`src/rtl/rh_video_pkg.sv`:
```
// Shared video-path types: note codes, screen geometry and the on-screen note slot record.
package rh_video_pkg;

    localparam int NOTE_CODE_W = 4;
    localparam int SCREEN_W    = 1024;
    localparam int SCREEN_H    = 768;
    localparam int X_W         = 11;
    localparam int Y_W         = 10;

    typedef logic [NOTE_CODE_W-1:0] note_t;

    typedef struct packed {
        logic           valid;
        note_t          note;
        logic [X_W-1:0] x;
        logic [Y_W-1:0] y;
    } slot_t;

    // Half-open span test lo <= p < lo+len, widened to 12 bits so the upper bound never wraps.
    function automatic logic in_span(input logic [11:0] p, input logic [11:0] lo,
                                     input logic [11:0] len);
        return (p >= lo) && (p < lo + len);
    endfunction

endpackage

```
`src/rtl/note_y_table.sv`:
```
// Note code to screen row lookup; codes n and n+8 share a lane, eight lanes 40 rows apart.
module note_y_table
    import rh_video_pkg::*;
(
    input  note_t          note_i,
    output logic [Y_W-1:0] y_o
);

    always_comb begin
        y_o = 10'd48;
        case (note_i[2:0])
            3'd0: y_o = 10'd48;
            3'd1: y_o = 10'd88;
            3'd2: y_o = 10'd128;
            3'd3: y_o = 10'd168;
            3'd4: y_o = 10'd208;
            3'd5: y_o = 10'd248;
            3'd6: y_o = 10'd288;
            3'd7: y_o = 10'd328;
            default: y_o = 10'd48;
        endcase
    end

endmodule

```
`src/rtl/note_highway.sv`:
```
// Scrolling note highway: spawns notes into slots, scrolls them once per frame,
// reports hit-line crossings and expiries, and renders a registered per-pixel note mask.
module note_highway #(
    parameter int SLOTS       = 8,
    parameter int SCREEN_W    = 1024,
    parameter int NOTE_W      = 32,
    parameter int NOTE_H      = 16,
    parameter int SCROLL_STEP = 2,
    parameter int HIT_X       = 64
) (
    input  logic        clk,
    input  logic        reset_n,
    input  logic        frame_tick,
    input  logic        spawn_valid,
    input  logic [3:0]  spawn_note,
    output logic        spawn_ready,
    input  logic [10:0] hcount,
    input  logic [9:0]  vcount,
    output logic        pixel_on,
    output logic [3:0]  pixel_note,
    output logic        hit_valid,
    output logic [3:0]  hit_note,
    output logic        expire_valid,
    output logic [3:0]  expire_note,
    output logic [4:0]  active_count,
    output logic        overrun
);
    import rh_video_pkg::*;

    localparam int IDX_W = (SLOTS > 1) ? $clog2(SLOTS) : 1;
    localparam logic [IDX_W-1:0] LAST_IDX = IDX_W'(SLOTS - 1);
    localparam logic [X_W-1:0]   SPAWN_X  = X_W'(SCREEN_W - NOTE_W);
    localparam logic [X_W-1:0]   STEP_X   = X_W'(SCROLL_STEP);
    localparam logic [X_W-1:0]   HIT_LINE = X_W'(HIT_X);

    typedef enum logic {ST_IDLE, ST_SCROLL} state_t;

    state_t           state_q;
    logic [IDX_W-1:0] idx_q;
    slot_t            slots_q [SLOTS];
    logic [4:0]       count_q;
    logic             overrun_q;
    logic             hit_q, exp_q;
    note_t            hit_note_q, exp_note_q;
    logic             pix_on_q, pix_on_d;
    note_t            pix_note_q, pix_note_d;

    logic             free_any;
    logic [IDX_W-1:0] free_idx;
    logic [Y_W-1:0]   spawn_y;
    slot_t            cur;
    logic [X_W-1:0]   new_x;

    note_y_table u_y_table (
        .note_i (spawn_note),
        .y_o    (spawn_y)
    );

    // Lowest-index free slot: scan downward so the lowest hit is written last.
    always_comb begin
        free_any = 1'b0;
        free_idx = '0;
        for (int k = SLOTS - 1; k >= 0; k--) begin
            if (!slots_q[k].valid) begin
                free_any = 1'b1;
                free_idx = IDX_W'(k);
            end
        end
    end

    assign spawn_ready = (state_q == ST_IDLE) && free_any && !frame_tick;
    assign cur         = slots_q[idx_q];
    assign new_x       = cur.x - STEP_X;

    always_ff @(posedge clk or negedge reset_n) begin
        if (!reset_n) begin
            state_q    <= ST_IDLE;
            idx_q      <= '0;
            count_q    <= '0;
            overrun_q  <= 1'b0;
            hit_q      <= 1'b0;
            hit_note_q <= '0;
            exp_q      <= 1'b0;
            exp_note_q <= '0;
            for (int k = 0; k < SLOTS; k++) slots_q[k] <= '0;
        end else begin
            hit_q      <= 1'b0;
            hit_note_q <= '0;
            exp_q      <= 1'b0;
            exp_note_q <= '0;
            case (state_q)
                ST_IDLE: begin
                    if (frame_tick) begin
                        state_q <= ST_SCROLL;
                        idx_q   <= '0;
                    end else if (spawn_valid && free_any) begin
                        slots_q[free_idx] <= '{valid: 1'b1, note: spawn_note,
                                               x: SPAWN_X, y: spawn_y};
                        count_q <= count_q + 5'd1;
                    end
                end
                ST_SCROLL: begin
                    if (frame_tick) overrun_q <= 1'b1;
                    if (cur.valid) begin
                        if (cur.x < STEP_X) begin
                            slots_q[idx_q].valid <= 1'b0;
                            exp_q      <= 1'b1;
                            exp_note_q <= cur.note;
                            count_q    <= count_q - 5'd1;
                        end else begin
                            slots_q[idx_q].x <= new_x;
                            if (cur.x >= HIT_LINE && new_x < HIT_LINE) begin
                                hit_q      <= 1'b1;
                                hit_note_q <= cur.note;
                            end
                        end
                    end
                    if (idx_q == LAST_IDX) state_q <= ST_IDLE;
                    else                   idx_q   <= idx_q + 1'b1;
                end
                default: state_q <= ST_IDLE;
            endcase
        end
    end

    always_comb begin
        pix_on_d   = 1'b0;
        pix_note_d = '0;
        for (int k = SLOTS - 1; k >= 0; k--) begin
            if (slots_q[k].valid &&
                in_span({1'b0, hcount}, {1'b0, slots_q[k].x}, 12'(NOTE_W)) &&
                in_span({2'b0, vcount}, {2'b0, slots_q[k].y}, 12'(NOTE_H))) begin
                pix_on_d   = 1'b1;
                pix_note_d = slots_q[k].note;
            end
        end
    end

    always_ff @(posedge clk or negedge reset_n) begin
        if (!reset_n) begin
            pix_on_q   <= 1'b0;
            pix_note_q <= '0;
        end else begin
            pix_on_q   <= pix_on_d;
            pix_note_q <= pix_note_d;
        end
    end

    assign pixel_on     = pix_on_q;
    assign pixel_note   = pix_note_q;
    assign hit_valid    = hit_q;
    assign hit_note     = hit_note_q;
    assign expire_valid = exp_q;
    assign expire_note  = exp_note_q;
    assign active_count = count_q;
    assign overrun      = overrun_q;

endmodule

```
`config.mk`:
```
export PLATFORM = ihp-sg13g2
export DESIGN_NAME = note_highway
export DESIGN_NICKNAME = d
export VERILOG_FILES = /design/src/rtl/rh_video_pkg.sv /design/src/rtl/note_y_table.sv /design/src/rtl/note_highway.sv
export SDC_FILE = /design/constraint.sdc
export NUM_CORES = 1
export LEC_CHECK = 0
export CAP_MARGIN = 25
export CORE_MARGIN = 20
export CORE_UTILIZATION = 56
export CTS_CLUSTER_SIZE = 7
export DETAILED_ROUTE_END_ITERATION = 10
export DONT_BUFFER_PORTS = 1
export PLACE_DENSITY = 0.73
export RECOVER_POWER = 50
export SYNTH_ARGS = -nofsm -noshare
export SYNTH_HDL_FRONTEND = slang
export SYNTH_SLANG_ARGS = --single-unit
```
`constraint.sdc`:
```
create_clock -name clk -period 6.56 [get_ports clk]
set_input_delay 0 -clock clk [delete_from_list [all_inputs] [get_ports clk]]
set_output_delay 0 -clock clk [all_outputs]
set_load 0.05 [all_outputs]
```
`ihp-sg13g2_excerpts/config.mk`:
```
# From ihp-sg13g2/config.mk (excerpt)
# The design's config.mk overrides what is set with ?=.
export DONT_USE_CELLS += \
sg13g2_lgcp_1 \
sg13g2_sighold \
sg13g2_slgcp_1 \
sg13g2_dfrbp_2
export IO_PLACER_V ?= Metal2
export IO_PLACER_H ?= Metal3
export MIN_ROUTING_LAYER    ?= Metal2
export MAX_ROUTING_LAYER    ?= Metal5
```
`ihp-sg13g2_excerpts/tech.lef`:
```
# From ihp-sg13g2/lef/sg13g2_tech.lef (excerpt)
LAYER Metal1
  TYPE ROUTING ;
  DIRECTION HORIZONTAL ;
  PITCH 0.42 ;
  WIDTH 0.16 ;
END Metal1
LAYER Metal2
  TYPE ROUTING ;
  DIRECTION VERTICAL ;
  PITCH 0.48 ;
  WIDTH 0.20 ;
END Metal2
LAYER Metal3
  TYPE ROUTING ;
  DIRECTION HORIZONTAL ;
  PITCH 0.42 ;
  WIDTH 0.20 ;
END Metal3
LAYER Metal4
  TYPE ROUTING ;
  DIRECTION VERTICAL ;
  PITCH 0.48 ;
  WIDTH 0.20 ;
END Metal4
LAYER Metal5
  TYPE ROUTING ;
  DIRECTION HORIZONTAL ;
  PITCH 0.42 ;
  WIDTH 0.20 ;
END Metal5
# From ihp-sg13g2/lef/sg13g2_stdcell.lef (excerpt)
SITE CoreSite
  CLASS CORE ;
  SIZE 0.48 BY 3.78 ;
END CoreSite
```
`ihp-sg13g2_excerpts/setRC.tcl`:
```
# From ihp-sg13g2/setRC.tcl (excerpt)
# kohm/um and pF/um, for estimates until the routed wires are extracted.
set_layer_rc -layer Metal2 -resistance 2.53519E-03 -capacitance 1.69121E-04
set_layer_rc -layer Metal3 -resistance 1.54329E-03 -capacitance 1.82832E-04
set_layer_rc -layer Metal4 -resistance 6.31424E-04 -capacitance 1.66454E-04
set_layer_rc -layer Metal5 -resistance 6.84051E-04 -capacitance 8.57431E-05
set_wire_rc -signal -resistance 2.07259E-03 -capacitance 1.73072E-04
set_wire_rc -clock -resistance 2.48603E-03 -capacitance 1.44812E-04
```
`ihp-sg13g2_excerpts/cells.lib`:
```
/* Parts of the Liberty data used for synthesis and timing (excerpt, values as in the source). It
   holds, for a selection of cell families, the type with the most instances after synthesis. It
   also covers part of the worst setup path after synthesis. Some of that path's arcs have their
   delay table, with only the index points near the path's slews and loads. The other tables are
   samples, cut to their first index points. Everything else is left out. */
/* ihp-sg13g2/lib/sg13g2_stdcell_typ_1p20V_25C.lib */
library (sg13g2_stdcell_typ_1p20V_25C) {
  delay_model : table_lookup;
  capacitive_load_unit (1,pf);
  leakage_power_unit : "1pW";
  time_unit : "1ns";
  voltage_unit : "1V";
  nom_temperature : 25;
  nom_voltage : 1.2;
  operating_conditions (sg13g2_stdcell_typ_1p20V_25C) {
    process : 1;
    temperature : 25;
    voltage : 1.2;
  }
  lu_table_template (TIMING_DELAY_7x7ds1) {
    variable_1 : input_net_transition;
    variable_2 : total_output_net_capacitance;
  }
  power_lut_template (passive_POWER_7x1ds1) {
    variable_1 : input_transition_time;
  }
  cell (sg13g2_a21oi_1) {
    area : 9.072;
    cell_leakage_power : 114.477;
    pin (Y) {
      direction : "output";
      function : "!((A1*A2)+B1)";
    }
    pin (A1) {
      direction : "input";
      capacitance : 0.00301392;
      rise_capacitance : 0.00298592;
      fall_capacitance : 0.00304192;
    }
    pin (A2) {
      direction : "input";
      capacitance : 0.00304949;
      rise_capacitance : 0.00309582;
      fall_capacitance : 0.00300316;
    }
    pin (B1) {
      direction : "input";
      capacitance : 0.00287829;
      rise_capacitance : 0.0029488;
      fall_capacitance : 0.00280779;
    }
  }
  cell (sg13g2_and2_1) {
    area : 9.072;
    pin (X) {
      direction : "output";
      function : "(A*B)";
      timing () {
        related_pin : "A";
        timing_sense : positive_unate;
        timing_type : combinational;
        cell_rise (TIMING_DELAY_7x7ds1) {
          index_1 ("0.0966, 0.174");
          index_2 ("0.001, 0.0234");
          values ( \
            "0.0984872, 0.168245", \
            "0.119611, 0.190195" \
          );
        }
      }
    }
    pin (A) {
      direction : "input";
      capacitance : 0.00254256;
      rise_capacitance : 0.00254437;
      fall_capacitance : 0.00254074;
    }
    pin (B) {
      direction : "input";
      capacitance : 0.00253612;
      rise_capacitance : 0.0025895;
      fall_capacitance : 0.00248274;
    }
  }
  cell (sg13g2_buf_1) {
    area : 7.2576;
    cell_leakage_power : 110.317;
    pin (X) {
      direction : "output";
      function : "A";
    }
    pin (A) {
      direction : "input";
      capacitance : 0.00226339;
      rise_capacitance : 0.00229273;
      fall_capacitance : 0.00223405;
    }
  }
  cell (sg13g2_dfrbpq_1) {
    area : 48.9888;
    cell_leakage_power : 510.516;
    pin (Q) {
      direction : "output";
      function : "IQ";
      timing () {
        related_pin : "CLK";
        timing_sense : non_unate;
        timing_type : rising_edge;
        cell_rise (TIMING_DELAY_7x7ds1) {
          index_1 ("0.0186, 0.0966");
          index_2 ("0.001, 0.0234");
          values ( \
            "0.156312, 0.221556", \
            "0.193883, 0.259702" \
          );
        }
      }
    }
    pin (CLK) {
      direction : "input";
      capacitance : 0.00276968;
      rise_capacitance : 0.00296935;
      fall_capacitance : 0.00253673;
      internal_power () {
        rise_power (passive_POWER_7x1ds1) {
          index_1 ("0.0186, 0.0966, 0.174");
          values ( \
            "0.0110468, 0.0106605, 0.0106869" \
          );
        }
      }
    }
    pin (D) {
      direction : "input";
      capacitance : 0.00141962;
      rise_capacitance : 0.00140953;
      fall_capacitance : 0.00142972;
    }
    pin (RESET_B) {
      direction : "input";
      capacitance : 0.00508666;
      rise_capacitance : 0.00509659;
      fall_capacitance : 0.00507838;
    }
    ff (IQ,IQN) {
      clear : "RESET_B'";
      clocked_on : "CLK";
      next_state : "D";
    }
  }
  cell (sg13g2_mux2_2) {
    area : 19.9584;
    pin (X) {
      direction : "output";
      function : "(!S*A0)+(S*A1)";
      timing () {
        related_pin : "A1";
        timing_sense : positive_unate;
        timing_type : combinational;
        cell_fall (TIMING_DELAY_7x7ds1) {
          index_1 ("0.0186, 0.0966");
          index_2 ("0.001, 0.0468");
          values ( \
            "0.117097, 0.20561", \
            "0.1503, 0.239162" \
          );
        }
      }
    }
    pin (A0) {
      direction : "input";
      capacitance : 0.00277208;
      rise_capacitance : 0.00281155;
      fall_capacitance : 0.0027326;
    }
    pin (A1) {
      direction : "input";
      capacitance : 0.00287527;
      rise_capacitance : 0.00291488;
      fall_capacitance : 0.00283566;
    }
    pin (S) {
      direction : "input";
      capacitance : 0.00504218;
      rise_capacitance : 0.0050886;
      fall_capacitance : 0.00499575;
    }
  }
  cell (sg13g2_nand2_1) {
    area : 7.2576;
    cell_leakage_power : 81.2456;
    pin (Y) {
      direction : "output";
      function : "!(A*B)";
    }
    pin (A) {
      direction : "input";
      capacitance : 0.00288593;
      rise_capacitance : 0.00292764;
      fall_capacitance : 0.00284422;
    }
    pin (B) {
      direction : "input";
      capacitance : 0.00297812;
      rise_capacitance : 0.00309603;
      fall_capacitance : 0.0028602;
    }
  }
  cell (sg13g2_nand4_1) {
    area : 10.8864;
    pin (Y) {
      direction : "output";
      function : "!(A*B*C*D)";
      timing () {
        related_pin : "B";
        timing_sense : negative_unate;
        timing_type : combinational;
        cell_fall (TIMING_DELAY_7x7ds1) {
          index_1 ("0.0186, 0.0966, 0.174");
          index_2 ("0.001, 0.0234, 0.039");
          values ( \
            "0.0712232, 0.249198, 0.371532", \
            "0.0971045, 0.281225, 0.404159", \
            "0.115536, 0.311595, 0.435433" \
          );
        }
      }
    }
    pin (A) {
      direction : "input";
      capacitance : 0.00287103;
      rise_capacitance : 0.00290247;
      fall_capacitance : 0.00283958;
    }
    pin (B) {
      direction : "input";
      capacitance : 0.00301034;
      rise_capacitance : 0.00310698;
      fall_capacitance : 0.00291369;
    }
    pin (C) {
      direction : "input";
      capacitance : 0.00302907;
      rise_capacitance : 0.00313842;
      fall_capacitance : 0.00291972;
    }
    pin (D) {
      direction : "input";
      capacitance : 0.00299934;
      rise_capacitance : 0.00312127;
      fall_capacitance : 0.00287742;
    }
  }
  cell (sg13g2_o21ai_1) {
    area : 9.072;
    cell_leakage_power : 126.64;
    pin (Y) {
      direction : "output";
      function : "!((A1+A2)*B1)";
    }
    pin (A1) {
      direction : "input";
      capacitance : 0.00337155;
      rise_capacitance : 0.00346418;
      fall_capacitance : 0.00327892;
    }
    pin (A2) {
      direction : "input";
      capacitance : 0.0033406;
      rise_capacitance : 0.00352754;
      fall_capacitance : 0.00315366;
    }
    pin (B1) {
      direction : "input";
      capacitance : 0.00320963;
      rise_capacitance : 0.00329962;
      fall_capacitance : 0.00311964;
    }
  }
}
```
==> Word level (Yosys, flattened, before mapping) <==
Memory sizes are Yosys's and may differ from the RTL's.
Cells that the tools add are included.
{ "totals": {"memories": 1, "romBits": 48, "in_bits": 29, "elab_cells": 229, "output_inout_bits": 22, "reg_bits": 233} }
{ "classes": {"mux": 74, "n_addsub": 20, "n_bitwise": 3, "order_cmp": 39, "reduce_logical": 43, "eq_ne": 7} }
{ "memory_table": {"columns": ["name", "depth", "word_bits", "rd", "rd_ports_with_merged_regs", "wr", "line_no", "source"], "rows": [
  ["(no name shown)", 8, 6, 1, 0, 0, "note_y_table.sv:11", "case (note_i[2:0])"]
]} }
{ "ops": {"columns": ["operator", "n"], "rows": [
  ["$mux W208", 4],
  ["$bwmux W208", 3],
  ["$pmux W208 S2", 1],
  ["$demux W26 S3", 3],
  ["$mux W26", 4],
  ["$add A11 B6 Y12 const B", 8],
  ["$lt A11 B12 Y1", 8],
  ["$add A10 B5 Y11 const B", 8],
  ["$ge A11 B11 Y1", 8],
  ["$lt A10 B11 Y1", 8],
  ["$ge A10 B10 Y1", 8],
  ["$bmux W26 S3", 1],
  ["$mux W4", 15],
  ["$logic_and A1 B1 Y1", 38],
  ["$mux W3", 10],
  ["$mux W1", 25],
  ["$mux W21", 1],
  ["$mux W5", 4],
  ["$ge A11 B7 Y1 const B", 1],
  ["$lt A11 B2 Y1 const B", 1],
  ["$lt A11 B7 Y1 const B", 1],
  ["$sub A11 B2 Y11 const B", 1],
  ["$pmux W5 S2", 1],
  ["$ge A4 B4 Y1 const B", 2],
  ["other kinds (15)", 22]
]} }

==> Logic depth before layout (Yosys ltp) <==
{ "logic_depth": {"word_depth": 17, "mapped_depth": 18, "depth_no_buf": 11} }

==> Modules after synthesis <==
From an unflattened synthesis, not the netlist that was laid out.
{ "unflattened": {"cells_unflattened": 2334, "hier_area_um2": 32163.3} }
{ "modules_own_cells": {"columns": ["module", "area_each_um2", "cells_per_inst", "instances", "seq_area_each_um2"], "rows": [
  ["note_highway", 32052.6, 2321, 1, 11414.4],
  ["note_y_table", 110.7, 13, 1, 0.0]
]} }

==> Least setup slack after synthesis <==
Ideal clock, no wire load.
{ "synth_timing": {"kind": "flip-flop to flip-flop", "startpoint": "register idx_q[0]", "endpoint": "register slots_q[172] (netlist name)", "path_buffers": 7, "stages_incl_launch_ff": 18, "required_ps": 6438, "setup_time_ps": 122, "synth_period_minus_slack_ps": 2176, "arrival_time_ps": 2054, "slack_ps": 4384, "cell_sequence": "dfrbpq_1 -> buf_16 -> buf_16 -> mux4_1 -> mux2_2 -> nor4_2 -> and2_1 -> buf_8 -> nand4_1 -> or2_1 -> buf_4 -> or2_1 -> and2_1 -> buf_8 -> nand2_2 -> buf_8 -> buf_16 -> mux2_1"} }
{ "synth_between": {"elab_chain_len": 9, "word_cells_on_any_way": 19, "cone_classes": "1 x add/sub; 3 x order compare; 1 x eq/ne; 11 x mux; 1 x bitwise; 2 x reduce/logical"} }
{ "synth_rtl": {"columns": ["item", "line_no", "source"], "rows": [
  ["start: declaration", "note_highway.sv:39", "logic [IDX_W-1:0] idx_q;"],
  ["start signal: assignment", "note_highway.sv:119", "else idx_q <= idx_q + 1'b1;"],
  ["$not A3 Y4 (implied by the code) *", "note_highway.sv:72, note_highway.sv:106, note_highway.sv:111", null],
  ["$bmux W26 S3 (tied with other cells)", "note_highway.sv:72", "assign cur = slots_q[idx_q];"],
  ["$mux W26 (implied by the code) or $logic_and A1 B1 Y1 (tied branches)", "note_highway.sv:72, note_highway.sv:111", null],
  ["$mux W26 (implied by the code) or $mux W21 (tied branches)", "note_highway.sv:72, note_highway.sv:111", null],
  ["$sub A11 B2 Y11 or $demux W26 S3 (tied branches)", "note_highway.sv:73, note_highway.sv:111", null],
  ["$bwmux W208", "note_highway.sv:111", "slots_q[idx_q].x <= new_x;"],
  ["$mux W208", "note_highway.sv:105", "if (cur.x < STEP_X) begin"],
  ["$mux W208", "note_highway.sv:104", "if (cur.valid) begin"],
  ["$pmux W208 S2", "note_highway.sv:91", "case (state_q)"],
  ["end signal: indexed assignment", "note_highway.sv:97", "slots_q[free_idx] <= '{valid: 1'b1, note: spawn_note,"],
  ["end: declaration", "note_highway.sv:40", "slot_t slots_q [SLOTS];"]
]} }
Mark *: on every way between the ends. The rest lies on a longest branch, timed or not. The select of a mux whose other input is x is not followed.
A chain may end at the register's enable or synchronous reset.

==> Final worst setup path <==
{ "layout_timing": {"startpoint": "register idx_q[0]", "endpoint": "register slots_q[88] (netlist name)"} }
The elaborated chain is that of the path after synthesis.

==> The excerpt's cells in the synthesized netlist <==
{ "synth_cell_usage": {"columns": ["lib_cell", "n", "total_area_um2"], "rows": [
  ["o21ai_1", 240, 2177.3],
  ["dfrbpq_1", 193, 9454.8],
  ["buf_1", 187, 1357.2],
  ["nand2_1", 154, 1117.7],
  ["a21oi_1", 142, 1288.2],
  ["nand4_1", 36, 391.9],
  ["and2_1", 25, 226.8],
  ["mux2_2", 1, 20.0],
  ["types not in the excerpt (26)", 1028, 12173.9],
  ["total", 2006, 28207.7]
]} }

==> Worst setup path after synthesis, arc by arc <==
Ideal clock, no wire load.
{ "synth_launch": {"kind": "flip-flop to flip-flop", "launch_clk_at_ns": 0.0000} }
{ "synth_path_arcs": {"columns": ["lib_cell", "arc", "edge_in_out", "input_slew_ns", "fanout", "load_pF", "cell_delay_ns", "out_arrival_ns"], "rows": [
  ["dfrbpq_1", "CLK->Q", "rise->rise", 0.0000, 1, 0.0173, 0.1948, 0.1948],
  ["buf_16", "A->X", "rise->rise", 0.0798, 6, 0.0617, 0.0977, 0.2926],
  ["buf_16", "A->X", "rise->rise", 0.0318, 10, 0.0972, 0.0814, 0.3740],
  ["mux4_1", "S0->X", "rise->fall", 0.0384, 1, 0.0028, 0.2115, 0.5855],
  ["mux2_2", "A1->X", "fall->fall", 0.0380, 3, 0.0144, 0.1512, 0.7367],
  ["nor4_2", "B->Y", "fall->rise", 0.0537, 2, 0.0082, 0.1611, 0.8978],
  ["and2_1", "A->X", "rise->rise", 0.1321, 1, 0.0087, 0.1323, 1.0302],
  ["buf_8", "A->X", "rise->rise", 0.0516, 5, 0.0174, 0.0783, 1.1085],
  ["nand4_1", "B->Y", "rise->fall", 0.0238, 3, 0.0080, 0.1288, 1.2373],
  ["or2_1", "B->X", "fall->fall", 0.1435, 1, 0.0036, 0.1393, 1.3766],
  ["buf_4", "A->X", "fall->fall", 0.0328, 4, 0.0115, 0.0765, 1.4531],
  ["or2_1", "B->X", "fall->fall", 0.0245, 2, 0.0054, 0.1011, 1.5542],
  ["and2_1", "A->X", "fall->fall", 0.0353, 1, 0.0084, 0.0822, 1.6364],
  ["buf_8", "A->X", "fall->fall", 0.0382, 7, 0.0385, 0.0856, 1.7220],
  ["nand2_2", "A->Y", "fall->rise", 0.0305, 1, 0.0087, 0.0350, 1.7570],
  ["buf_8", "A->X", "rise->rise", 0.0414, 10, 0.0446, 0.0841, 1.8411],
  ["buf_16", "A->X", "rise->rise", 0.0364, 10, 0.0337, 0.0710, 1.9122],
  ["mux2_1", "S->X", "rise->fall", 0.0232, 1, 0.0014, 0.1418, 2.0540]
]} }
{ "synth_path_end": {"arrival_time_ns": 2.0540, "required_ns": 6.4381, "slack_ns": 4.3841} }

==> metrics <==
clock slew at reported path FFs=0.03 ns; GRT Util Overall=0.118; stages on the worst setup path=15; Synth cell types=34; RR Startpoint=idx_q[0]; flops & latches, synth=193; Commonest cells post-synth=240 x o21ai_1, 193 x dfrbpq_1, 187 x buf_1, 154 x nand2_1, 142 x a21oi_1; antenna cells=0; leak pwr=1.47 µW; required time worst endpoint=6.82 ns; htree depth=5; reg-to-reg critical path endpoint=slots_q[88]; most frequent cell after synthesis=o21ai_1; Sequential Power Share=0.432; cts bufs inserted=49; dominant cells by area after synthesis=dfrbpq_1 34%, o21ai_1 7.7%, mux2_1 5.8%; Worst-Margin Slew=0.657 ns; CTS sink count=193; Post-Synthesis Mean Instance Area=14.1 µm²; initial antenna violation count=0; failing checks=max-fanout violations; Reg2Reg Depth=15; sequential share of the synthesized area=0.335; critical path arrival=3.74 ns; Pwr Density=220 mW/mm²; status=complete, but fails checks; I/O pin total=51; Worst VDD drop=8.19 mV; RSZ-0062 raised after global routing=no; clock network power share=0.182; gr ovfl total=0; WHS Path Cells=4; CP max stage cell=dfrbpq_1; Main synth FF type=dfrbpq_1; Layout area overhead=-1.12%; min Tclk post-route=3.48 ns; DRT Pass-1 Iters=5; share of post-route cells with drive strength above 1=0.0305; Setup TNS Final=0 ns; Clock Latency Late Sink=0.38 ns; Total Wirelength=65.3 mm; WL/cell=34.4 µm; Initial Util=0.574; Hold Path Class=input port to flip-flop; Internal=3940 µW; slew margin rel.=0.738; post-synth top area share=0.335; post-DP HPWL=45.6 mm; via/cell ratio=7.68; Final nets=1930; Setup crit end kind=flip-flop; Comb pwr share=0.386; via count=14.6k; vias in the first global route=13.2k; Core Box Area=0.0491 mm²; TAP cells=0; Die Width=264 µm; root buffer cell=buf_8; clk_skew=0.00916 ns; final setup fails=0; WHS=0.0361 ns; R2R Setup Slk=3.08 ns; fmax=287 MHz; CP startpoint kind=flip-flop; Clock Path Buffers=3; die area=0.0699 mm²; sw power=2210 µW; first-pass GRT wire length=95.6 mm; Crit path top cell by count=buf_1; leading area contributor after synthesis=dfrbpq_1; crit-path max FO=8; largest net degree at the start of global routing=87; crit path buf inv count=4; max-fanout violation count=1; CTS tree=built; yosys warns=1; row cnt=58; worst setup path class=flip-flop to flip-flop; Max Cap Viol=0; Worst path max stage delay=0.34 ns; Die H=264 µm; DRC Markers=0; Slew Viols, Final=0; min-delay src=spawn_note[2]; mapped cell area=0.0282 mm²; CP cell instances=buf_1 > buf_1 > mux4_1 > mux2_2 > nor4_2 > and2_1 > nand4_1 > or2_1 > or2_1 > and2_1 > nand2_2 > buf_1 > buf_1 > nor3_1 > a21o_1; Hold Crit Endpoint=slots_q[162]; postcts setup bufs=0; Final Hold Viols=0; DR iter-0 viols=1164; number of fill cells in the layout=2697; post-synth net total=2035; CP delay by family, top=simple AND/OR/NAND/NOR gates; Tcrit/Tclk final=0.531; PostCTS Resize Cnt=0; switching portion of total power=0.359; final RePlAce weighted congestion=0.493; number of I/O port buffers=0; Mapped Cells=2006; Final ANT Viol Nets=0
layout make-up:
type	instances	area (µm²)	area share
clock buffer	49	1500	0.0539
clock inverter	1	5.44	0.000195
inverter	85	463	0.0166
multi-input combinational	1442	15400	0.553
sequential	193	9450	0.339
timing repair buffer	130	1050	0.0377
per-stage QoR:
step | setup slack (ns) | cell area, µm² | cells | power [µW] | util
6_report | 3.08 | 27900 | 1900 | 6150 | 0.568
5_1_grt | 2.91 | 27900 | 1900 | 6420 | 0.568
4_1_cts | 3.13 | 27700 | 1869 | 6080 | 0.563
3_5_place_dp | 3.15 | 26000 | 1807 | 4940 | 0.528
3_3_place_gp | 3.24 | 26000 | 1807 | 4870 | 0.528
2_1_floorplan | 4.38 | 28200 | 2006 | 4630 | -
per-layer routing:
metal	track usage	wire length [µm]
Metal3	0.180	28500
Metal5	0	67
Metal2	0.296	30500
Metal4	0.00932	6290
tightest hold or removal path, stage by stage:
cell	delay [ns]
a21oi_1	0.04
a21oi_1	0.20
nand2_1	0.08
o21ai_1	0.05
cells by family (layout without fill, tap and decap cells):
group | after synthesis | after routing | share of synthesized area
buffers and inverters | 371 | 265 | 0.118
multiplexers | 123 | 123 | 0.102
AO/OA/AOI/OAI | 520 | 520 | 0.187
XOR/XNOR | 35 | 35 | 0.0180
AND/OR/NAND/NOR | 764 | 764 | 0.239
flip-flops | 193 | 193 | 0.335
power groups by stage:
stage / sequential [µW] / combinational, µW / clock [µW]
after floorplan: 2350 / 2270 / 0
after global placement: 2650 / 2220 / 0
after detailed placement: 2660 / 2280 / 0
after CTS: 2650 / 2310 / 1120
after global routing: 2700 / 2550 / 1160
final: 2660 / 2370 / 1120
cells in the final DEF, fill, tap and decap left out, types with 6 or more instances in the layout:
master           n
nand2_2          7
xnor2_1         21
or3_1            8
a21oi_1        142
a22oi_1         20
mux4_1          32
nor2b_1         93
nand2b_1       100
and2_1          25
nand4_1         36
dlygate4sd3_1   12
or2_1           24
xor2_1          14
nand3_1         53
buf_16          16
nor4_1          19
nand3b_1        13
nand2_1        154
inv_1           86
buf_1          118
dfrbpq_1       193
a221oi_1        55
and3_1          16
o21ai_1        240
mux2_1          90
or4_1            6
buf_8           33
and4_1           7
nor3_1          75
nor2_1         127
a21o_1          63
state kept, by name, summed over array words and instances, names as in the netlist:
signal        cells
state_q           1
slots_q         168
expire_note       4
hit_valid         1
hit_note          4
idx_q             3
active_count      5
pixel_note        4
expire_valid      1
pixel_on          1
overrun           1
repair_timing:
item,4_1_cts,5_1_grt
setup endpoints to repair,0,0
endpoints found under the hold margin,142,0
hold buffers,12,0
how the worst max path moves through the flow:
stage / startpoint / endpoint / slack (ns)
2_1_floorplan: idx_q[0] / slots_q[172] / 4.38
3_3_place_gp: idx_q[0] / slots_q[90] / 3.24
3_5_place_dp: idx_q[0] / slots_q[88] / 3.15
4_1_cts: idx_q[0] / slots_q[88] / 3.13
5_1_grt: idx_q[0] / slots_q[88] / 2.91
6_report: idx_q[0] / slots_q[88] / 3.08
(Power assumes the default switching activity.)
